File: src/rtl/util_trafic_pkg.sv
// Shared definitions for the traffic checker/generator utilities: FSM states,
// backpressure LFSR constants and saturating-counter helpers.
package util_trafic_pkg;

  typedef enum logic [1:0] {
    ST_IDLE  = 2'd0,
    ST_SYNC  = 2'd1,
    ST_CHECK = 2'd2
  } chk_state_e;

  localparam logic [15:0] LFSR_SEED = 16'hACE1;
  // Taps 16,14,13,11 of a right-shifting Fibonacci LFSR land on bits 0,2,3,5.
  localparam logic [15:0] LFSR_TAPS = 16'h002D;

  localparam logic [31:0] SAT32_MAX = 32'hFFFF_FFFF;

  function automatic logic [31:0] sat_inc32(input logic [31:0] v, input logic inc);
    return (inc && (v != SAT32_MAX)) ? v + 32'd1 : v;
  endfunction

  function automatic logic [15:0] lfsr_next(input logic [15:0] v);
    return {^(v & LFSR_TAPS), v[15:1]};
  endfunction

endpackage

File: src/rtl/util_trafic_rate_meter.sv
// Beats-per-window meter: free-running window counter, saturating accumulator
// and a latched result that updates once per completed window.
module util_trafic_rate_meter
  import util_trafic_pkg::*;
#(
  parameter int unsigned WINDOW = 150_000_000
) (
  input  logic        clk,
  input  logic        rstn,
  input  logic        en,
  input  logic        clr,
  input  logic        beat,
  output logic [31:0] rate_cnt
);

  localparam int unsigned          WIN_W    = $clog2(WINDOW);
  localparam logic [WIN_W-1:0]     WIN_LAST = WIN_W'(WINDOW - 1);

  logic [WIN_W-1:0] win_q, win_d;
  logic [31:0]      acc_q, acc_d;
  logic [31:0]      rate_q, rate_d;

  // NOTE: every always_comb output gets a default first, so no path can infer a latch.
  always_comb begin
    win_d  = win_q;
    acc_d  = acc_q;
    rate_d = rate_q;
    if (clr) begin
      win_d  = '0;
      acc_d  = '0;
      rate_d = '0;
    end else if (!en) begin
      win_d = '0;
      acc_d = '0;
    end else if (win_q == WIN_LAST) begin
      // A beat landing on the last cycle belongs to the window that closes now.
      rate_d = sat_inc32(acc_q, beat);
      acc_d  = '0;
      win_d  = '0;
    end else begin
      acc_d = sat_inc32(acc_q, beat);
      win_d = win_q + WIN_W'(1);
    end
  end

  // NOTE: sequential state uses non-blocking assignments only, so all flops sample together.
  always_ff @(posedge clk or negedge rstn) begin
    if (!rstn) begin
      win_q  <= '0;
      acc_q  <= '0;
      rate_q <= '0;
    end else begin
      win_q  <= win_d;
      acc_q  <= acc_d;
      rate_q <= rate_d;
    end
  end

  assign rate_cnt = rate_q;

endmodule

File: config.mk
export PLATFORM = ihp-sg13g2
export DESIGN_NAME = util_trafic_rate_meter
export DESIGN_NICKNAME = d
export VERILOG_FILES = /design/src/rtl/util_trafic_pkg.sv /design/src/rtl/util_trafic_rate_meter.sv
export SDC_FILE = /design/constraint.sdc
export NUM_CORES = 1
export LEC_CHECK = 0
export ABC_CLOCK_PERIOD_IN_PS = 1500
export BUFFER_PORTS_ARGS = -buffer_cell sg13g2_buf_4
export CAP_MARGIN = 15
export CORE_MARGIN = 30
export CORE_UTILIZATION = 50
export DETAILED_ROUTE_END_ITERATION = 10
export PLACE_DENSITY = 0.73
export SLEW_MARGIN = 20
export SYNTH_ARGS = -nofsm -noshare
export SYNTH_HDL_FRONTEND = slang
export SYNTH_SLANG_ARGS = --single-unit
File: constraint.sdc
create_clock -name clk -period 1.5 [get_ports clk]
set_clock_uncertainty 0.1 [all_clocks]
set_input_delay 0.3 -clock clk [delete_from_list [all_inputs] [get_ports clk]]
set_output_delay 0.3 -clock clk [all_outputs]
set_load 0.02 [all_outputs]
==> results of run 1 <==
[placed cells by master, fill, tap and decap left out, types with 2 or more instances in the layout]
cell,netlist,layout
and4_1,7,6
xnor2_1,23,23
buf_4,5,44
nand2_1,43,43
nand3_1,14,14
nor3_2,2,5
nor2_2,1,5
buf_8,0,17
nor4_1,5,2
xor2_1,27,27
a21oi_1,7,6
dfrbpq_2,0,4
or4_1,2,2
or2_1,4,2
inv_1,13,17
nand4_1,23,23
buf_1,6,66
and2_1,8,8
nor4_2,3,6
and3_1,9,9
nor2b_1,6,6
a22oi_1,2,2
dfrbpq_1,92,88
nor2_1,66,62
a21o_1,2,2
or3_2,1,2
buf_2,8,10
or2_2,0,2
nand2b_1,3,3
nor3_1,12,9
o21ai_1,32,32
[path summary, 6_finish.rpt]
check                              from  slack, ns      endpoint
setup / recovery               acc_q[3]       0.04  rate_cnt[19]
setup reg to reg               acc_q[3]       0.04  rate_cnt[19]
max in group asynchronous          rstn       0.81      win_q[6]
hold / removal                     rstn       0.06     win_q[18]
min in group clk                    clr       0.13   rate_cnt[6]
hold reg to reg            rate_cnt[22]       0.19  rate_cnt[22]
[per-stage QoR]
| stage | power, mW | cell area (um2) | instances |
|---|---|---|---|
| finish | 4.815 | 9359 | 551 |
| global route | 4.930 | 9359 | 551 |
| CTS | 4.846 | 9143 | 536 |
| detailed placement | 3.454 | 8729 | 515 |
| global placement | 3.452 | 8729 | 515 |
| floorplan | 3.386 | 7827 | 429 |
[worst max-delay path, cell delays in order (launching register included)]
cell	delay (ns)
dfrbpq_1	0.21
and4_1	0.18
nand4_1	0.16
or2_2	0.22
buf_1	0.09
nor4_2	0.15
xnor2_1	0.13
o21ai_1	0.08
[cell type report]
cell class	count	area, um2
clock buffers	17	391.9
clock inverters	4	21.77
fillers	796	6209
inverters	13	70.76
multi-input cells	305	3143
flip-flops and latches	92	4514
repair buffers	120	1217
[metal layers]
| metal | up-vias | GRT usage | wire (um) |
|---|---|---|---|
| Metal3 | 41 | 0.07938 | 5328 |
| Metal5 | - | 0 | 7 |
| Metal2 | 1442 | 0.1344 | 7430 |
| Metal4 | 2 | 0 | 203 |
| Metal1 | 1772 | - | - |
[power groups by stage]
stage               Combinational [mW]  Sequential (mW)  Clock [mW]
floorplan                       0.0276             3.36           0
global placement                0.0961             3.36           0
detailed placement              0.0984             3.36           0
CTS                             0.0991             3.32        1.43
global route                     0.109             3.32        1.50
finish                          0.0985             3.32        1.40
[registers in the layout, indices dropped and copies added, names as in the netlist]
register and flops:
acc_q 32, win_q 28, rate_cnt 32
[cell families after synthesis]
kind of cell,after synthesis
AND/OR/NAND/NOR,211
multiplexers,1
buffers and inverters,32
AO/OA/AOI/OAI,43
XOR/XNOR,50
flip-flops,92
[repair_timing]
item                                    CTS  global route
setup buffers                             0            15
resized for setup                         0            23
endpoints found under the setup margin    0            54
==> results.yml, run 1 <==
status:
  run_status: "complete, but fails checks"
  violations: "fanout limit"
die:
  die_h_um: 185.1
  dieArea_um2: 34270
  die_x_um: 185.1
  start_util: 0.5028
  taps: 0
  io_pins: 37
  coreArea_um2: 15570
  rows: 33
logic_synthesis:
  synth-compound-area-share: 0.05122
  synth_area_um2: 7827
  post_synth_num_cell_types: 31
  synthTopCellsByCount: "dfrbpq_1, nor2_1, nand2_1, o21ai_1, xor2_1"
  yosys-mux-area-fraction: 0.002550
  synthSimpleGateAreaFrac: 0.2446
  synth_comb_area_leader: "simple AND/OR/NAND/NOR gates"
  syn-num-nets: 434
  yosys_warnings: 1
  synth_ff_type: "dfrbpq_1"
  synth_seq_cells: 92
  synth_top_cell_area_share: 0.5758
  yosysMostFrequentCell: "dfrbpq_1"
  syn_area_per_cell_um2: 18.25
  postSynthCellCount: 429
  synthTopCellsByArea: "dfrbpq_1, nor2_1, xor2_1"
  yosysSeqAreaShare: 0.5758
  synth-xor-area-share: 0.09272
  yosysTopAreaCell: "dfrbpq_1"
global_route:
  grt_max_degree: 17
  grt_antenna_before_repair: 0
  grt_pass1_vias: 3354
  globalRouteOverflowTotal: 0
  grtUsageTotal: 0.05194
  grt_pass1_wl_mm: 20.52
sta:
  min_period_over_period: 0.9734
  worst_slew_pin_slew_ns: 0.2221
  layout_setup_ws_ns: 0.03991
  achievable-frequency_mhz: 684.9
  finalSetupViolations: 0
  drv_fanout: 1
  grt_setup_unrepaired: "yes"
  hold_viol_final: 0
  maxSlewHeadroom: 0.9114
  hold-worst-slack_ns: 0.05584
  tns_ns: 0
  maxSlewViolCount: 0
  fin_crit_ns: 1.460
min_path:
  hold_path.class: "primary input to async pin"
layout:
  final_core_util: 0.6012
  drive_gt1_frac: 0.1797
  antenna_cells: 0
  area_growth_pct: 19.56
  layout.nets: 554
critical_path:
  crit_fanout: 7
  crit_required_ns: 1.61
  reg2reg_depth: 7
  crit_type: "register to register"
  end_kind: "register"
  startpoint_type: "register"
  cp.arrival_ns: 1.57
pwr:
  combPwrFrac: 0.020
  power_density_nw_per_um2: 514.5
  seq_power_share: 0.690
  peakVddDrop_mv: 14.20
  p_int_mw: 4.162
  switchingPower_mw: 0.6533
  p_leak_nw: 441.4
  p_sw_frac: 0.1357
  clkPwrFrac: 0.290
placed_design:
  io_buffers: 36
  place.gp.congestion: 0.4833
  hpwl_mm: 10.12
  pre_cts_ws_ns: 0.02620
drt:
  ant_nets: 0
  vias: 3257
  wl_mm: 12.97
  drt_iter0_markers: 106
  first_pass_iters: 4
  via_per_inst: 5.911
  drc_errors: 0
  wl_per_cell_um: 23.54
cts:
  clock-sinks: 92
  path_clk_slew_ns: 0.03
  cts_max_level: 4
  numCtsBuffers: 17
  cts_buffer_depth: 2
  hold_buffers: 0
  cts_tree: "done"
  cts-root-buf: "buf_4"
  clock_latency_ns: 0.34
job:
  cap_violations: 0
Power figures use the tool's default switching activity.
==> inputs of run 2 (changes only) <==
Settings changed: CELL_PAD_IN_SITES_DETAIL_PLACEMENT from default to 1, CELL_PAD_IN_SITES_GLOBAL_PLACEMENT from default to 2, CORE_UTILIZATION 50 to 41, PLACE_DENSITY 0.73 to 0.83.
==> results.yml, run 2 (synthesized netlist as in run 1, its figures left out) <==
status:
  run_status: "complete, but fails checks"
  violations: "fanout limit, setup timing"
cts:
  clock-sinks: 92
  hold_buffers: 0
  cts-root-buf: "buf_4"
  numCtsBuffers: 17
  clock_latency_ns: 0.34
  cts_max_level: 4
  cts_tree: "done"
  path_clk_slew_ns: 0.04
  cts_buffer_depth: 2
job:
  cap_violations: 0
die:
  dieArea_um2: 39270
  taps: 0
  coreArea_um2: 18750
  rows: 36
  die_x_um: 198.2
  start_util: 0.4175
  io_pins: 37
  die_h_um: 198.2
drt:
  vias: 3459
  first_pass_iters: 4
  drt_iter0_markers: 121
  drc_errors: 0
  wl_mm: 15.46
  ant_nets: 0
  via_per_inst: 5.913
  wl_per_cell_um: 26.42
layout:
  drive_gt1_frac: 0.2205
  final_core_util: 0.5320
  stdcell_area_um2: 9974
  fillers: 1212
  layout.nets: 588
  antenna_cells: 0
  area_growth_pct: 27.42
  final_cell_mix: "dfrbpq_1, buf_1, nor2_1, buf_4, nand2_1"
placed_design:
  hpwl_mm: 11.31
  place.gp.congestion: 0.4997
  io_buffers: 36
  placed_area_um2: 8914
pwr:
  combPwrFrac: 0.026
  switchingPower_mw: 0.6814
  power_density_nw_per_um2: 487.7
  seq_power_share: 0.683
  clkPwrFrac: 0.292
  p_int_mw: 4.182
  p_leak_nw: 553.6
  p_sw_frac: 0.1401
  peakVddDrop_mv: 18.37
min_path:
  min_to: "win_q[11]"
  whs_path_depth: 3
  min_from: "en"
  hold_path.class: "primary input to register"
critical_path:
  end_kind: "register"
  worstPathCellList: "nand4_1 > buf_2 > nor4_2 > and4_2 > buf_1 > nand2b_2 > buf_8 > buf_1 > o21ai_1"
  rrSetupSlack_ns: -0.03
  startpoint_type: "register"
  reg2reg_from: "win_q[23]"
  slowest_delay_ns: 0.25
  crit_type: "register to register"
  r2r-end: "rate_cnt[5]"
  crit_path_start: "win_q[23]"
  reg2reg_depth: 9
  crit_slowest_cell: "and4_2"
  timing.critical_path.mode_cell: "buf_1"
  crit_fanout: 7
  cp.arrival_ns: 1.64
  crit_required_ns: 1.61
global_route:
  metal2_usage: 0.1344
  use_metal3: 0.07778
  grtUsageTotal: 0.05155
  grt_antenna_before_repair: 0
  grt_pass1_wl_mm: 23.36
  globalRouteOverflowTotal: 0
  grt_max_degree: 17
  grt_pass1_vias: 3597
  busiest_layer: "Metal2"
  grtUsagemetal4: 0
sta:
  hold_viol_final: 0
  fin_crit_ns: 1.531
  layout_setup_ws_ns: -0.03116
  min_period_over_period: 1.021
  drv_fanout: 1
  finalSetupViolations: 21
  achievable-frequency_mhz: 653.1
  hold-worst-slack_ns: 0.1243
  grt_setup_unrepaired: "yes"
  maxSlewViolCount: 0
  worst_slew_pin_slew_ns: 0.2585
  maxSlewHeadroom: 0.8969
## run 2: cell count changes in the layout (fill, tap and decap cells not counted), moves of 2 or more
cell	change
buf_16	+3
buf_8	+11
a21oi_1	-2
nor2_1	-8
buf_1	+20
dfrbpq_1	-2
nand2b_2	+2
a21oi_2	+2
nand2b_1	-2
dfrbpq_2	+2
nor2_2	+8
## run 2: area by class of cell
type / instances / area, um2 / share of cell area
Sequential cell: 92 / 4518 / 0.4530
Inverter: 13 / 70.76 / 0.007095
Clock buffer: 17 / 391.9 / 0.03929
Multi-Input combinational cell: 305 / 3213 / 0.3222
Timing Repair Buffer: 154 / 1758 / 0.1763
Clock inverter: 4 / 21.77 / 0.002183
## run 2: through the flow
stage          worst slack [ns]  TNS [ns]  total power [mW]  cells
6_report               -0.03116   -0.3120             4.864    585
5_1_grt                 -0.1123    -3.059             4.992    585
4_1_cts                0.007493         0             4.881    552
3_5_place_dp           -0.04508   -0.2703             3.463    526
3_3_place_gp            0.01551         0             3.460    526
2_1_floorplan            0.1500         0             3.386    429
## run 2: power by group through the flow
stage	registers [mW]	logic [mW]	clock network [mW]
floorplan	3.36	0.0276	0
global placement	3.36	0.105	0
detailed placement	3.36	0.107	0
CTS	3.32	0.108	1.46
global route	3.32	0.135	1.54
finish	3.32	0.124	1.42
## run 2: critical path, delay by kind of cell, from the launching register on
kind / cells / cell delay [ns]
buffers and inverters: 4 / 0.39
AND/OR/NAND/NOR: 4 / 0.60
AO/OA/AOI/OAI: 1 / 0.10
flip-flops: 1 / 0.19
## run 2: repair_timing
item,4_1_cts,5_1_grt
setup buffers,5,33
resized for setup,3,51
pin swaps,6,40
gates cloned,0,0
endpoints found under the setup margin,35,70
## run 2: how the worst max path moves through the flow
stage,slack (ns),depth (start not counted),end
4_1_cts,0.007,7,rate_cnt[4]
2_1_floorplan,0.15,7,win_q[21]
6_report,-0.03,9,rate_cnt[5]
3_5_place_dp,-0.05,6,rate_cnt[28]
5_1_grt,-0.11,9,rate_cnt[5]
3_3_place_gp,0.02,6,rate_cnt[25]
## run 2: layer usage
layer	routed length (um)	vias up
Metal1	-	1839
Metal5	0	-
Metal2	9214	1605
Metal3	6139	15
Metal4	103	0
==> inputs of run 3 (changes only) <==
Settings changed: CORE_ASPECT_RATIO from default to 1.5.
==> results.yml, run 3 (synthesized netlist as in run 1, its figures left out) <==
cts:
  numCtsBuffers: 17
  clock_latency_ns: 0.30
  path_clk_slew_ns: 0.03
  cts_buffer_depth: 2
  cts-root-buf: "buf_8"
  cts_tree: "done"
  clock-sinks: 92
  cts_max_level: 4
pwr:
  power_density_nw_per_um2: 578.5
  p_int_mw: 4.966
  seq_power_share: 0.576
  p_sw_frac: 0.1399
  peakVddDrop_mv: 7.241
  combPwrFrac: 0.019
  power_mw: 5.774
  clkPwrFrac: 0.405
  switchingPower_mw: 0.8079
  p_leak_nw: 558.7
global_route:
  globalRouteOverflowTotal: 0
  grtUsageTotal: 0.05548
  grt_max_degree: 17
  grt_pass1_vias: 3642
  grt_antenna_before_repair: 0
  grt_pass1_wl_mm: 24.75
drt:
  ant_nets: 0
  drt_iter0_markers: 125
  wl_per_cell_um: 27.86
  drc_errors: 0
  wl_mm: 15.88
  first_pass_iters: 4
  vias: 3461
  via_per_inst: 6.072
placed_design:
  pre_cts_ws_ns: -0.02288
  place.gp.congestion: 0.5015
  io_buffers: 36
  hpwl_mm: 12.23
die:
  die_x_um: 172.8
  dieArea_um2: 39610
  start_util: 0.4190
  rows: 44
  coreArea_um2: 18680
  io_pins: 37
  die_h_um: 229.2
  taps: 0
sta:
  drv_fanout: 1
  grt_setup_unrepaired: "yes"
  min_period_over_period: 1.017
  tns_ns: -0.03237
  fin_crit_ns: 1.525
  worst_slew_pin_slew_ns: 0.2506
  maxSlewViolCount: 0
  finalSetupViolations: 2
  hold_viol_final: 0
  maxSlewHeadroom: 0.9001
  layout_setup_ws_ns: -0.02539
  achievable-frequency_mhz: 655.6
min_path:
  hold_path.class: "register to register"
  min_from: "rate_cnt[17]"
critical_path:
  crit_required_ns: 1.57
  reg2reg_from: "acc_q[18]"
  startpoint_type: "register"
  cp.arrival_ns: 1.60
  crit_type: "register to register"
  end_kind: "register"
  crit_path_start: "acc_q[18]"
  crit_fanout: 5
status:
  violations: "fanout limit, setup timing"
  run_status: "complete, but fails checks"
job:
  cap_violations: 0
layout:
  fillers: 1189
  final_common_cell: "dfrbpq_1"
  multi_input_area_um2: 3143
  final_cell_mix: "dfrbpq_1, buf_1, nor2_1, buf_4, nand2_1"
  layout.nets: 573
  seq_area_um2: 4514
  drive_gt1_frac: 0.1947
  area_growth_pct: 27.52
  antenna_cells: 0
## run 3: cell types whose count changed in the layout (fill, tap and decap cells not counted), sizes merged
cell | before | now
buf | 171 | 156
## run 3: metrics by stage
| stage | hold WS [ns] | std cells | cell area (um2) | util |
|---|---|---|---|---|
| 2_1_floorplan | 0.1828 | 429 | 7827 | - |
| 3_3_place_gp | 0.1748 | 530 | 8952 | 0.4792 |
| 3_5_place_dp | 0.1788 | 530 | 8952 | 0.4792 |
| 4_1_cts | 0.1503 | 554 | 9758 | 0.5223 |
| 5_1_grt | 0.2001 | 570 | 9981 | 0.5343 |
| 6_report | 0.1836 | 570 | 9981 | 0.5343 |
## run 3: path summary, 6_finish.rpt
path	end	slack (ns)	cells past startpoint
max in group asynchronous	rate_cnt[23]	0.74	3
worst min register to register	rate_cnt[17]	0.18	2
worst max-delay path	rate_cnt[1]	-0.03	8
min in group asynchronous	acc_q[6]	0.22	2
worst min-delay path	rate_cnt[17]	0.18	2
worst max register to register	rate_cnt[1]	-0.03	8
## run 3: power groups by stage
| stage | logic (mW) | registers [mW] | clock network (mW) |
|---|---|---|---|
| final | 0.110 | 3.33 | 2.34 |
| after global routing | 0.123 | 3.32 | 2.47 |
| after CTS | 0.112 | 3.32 | 2.38 |
| after detailed placement | 0.111 | 3.36 | 0 |
| after global placement | 0.108 | 3.36 | 0 |
| after floorplan | 0.0276 | 3.36 | 0 |
## run 3: cell type report
| class | instances | share of cell area |
|---|---|---|
| Clock buffer | 17 | 0.07508 |
| Clock inverter | 4 | 0.002181 |
| Inverter | 13 | 0.007090 |
| Multi-Input combinational cell | 305 | 0.3149 |
| Sequential cell | 92 | 0.4523 |
| Timing Repair Buffer | 139 | 0.1485 |
## run 3: critical path, stage by stage, from the launching register on
cell	delay [ns]
dfrbpq_1	0.18
nand4_1	0.16
or4_1	0.28
buf_2	0.11
nor4_2	0.18
buf_1	0.14
nor2_2	0.04
xnor2_1	0.12
o21ai_1	0.09
## run 3: what timing repair did
| item | 4_1_cts | 5_1_grt |
|---|---|---|
| setup endpoints to repair | 6 | 70 |
| gates resized for setup | 2 | 23 |
| setup buffers | 3 | 17 |
| pin swaps | 2 | 37 |
| hold buffers | 0 | 0 |
## run 3: layer usage
layer / global-route usage / vias to the layer above / routed length (um)
Metal3: 0.07004 / 49 / 5736
Metal4: 0 / 0 / 255
Metal1: - / 1810 / -
Metal5: 0 / - / 0
Metal2: 0.1643 / 1602 / 9890
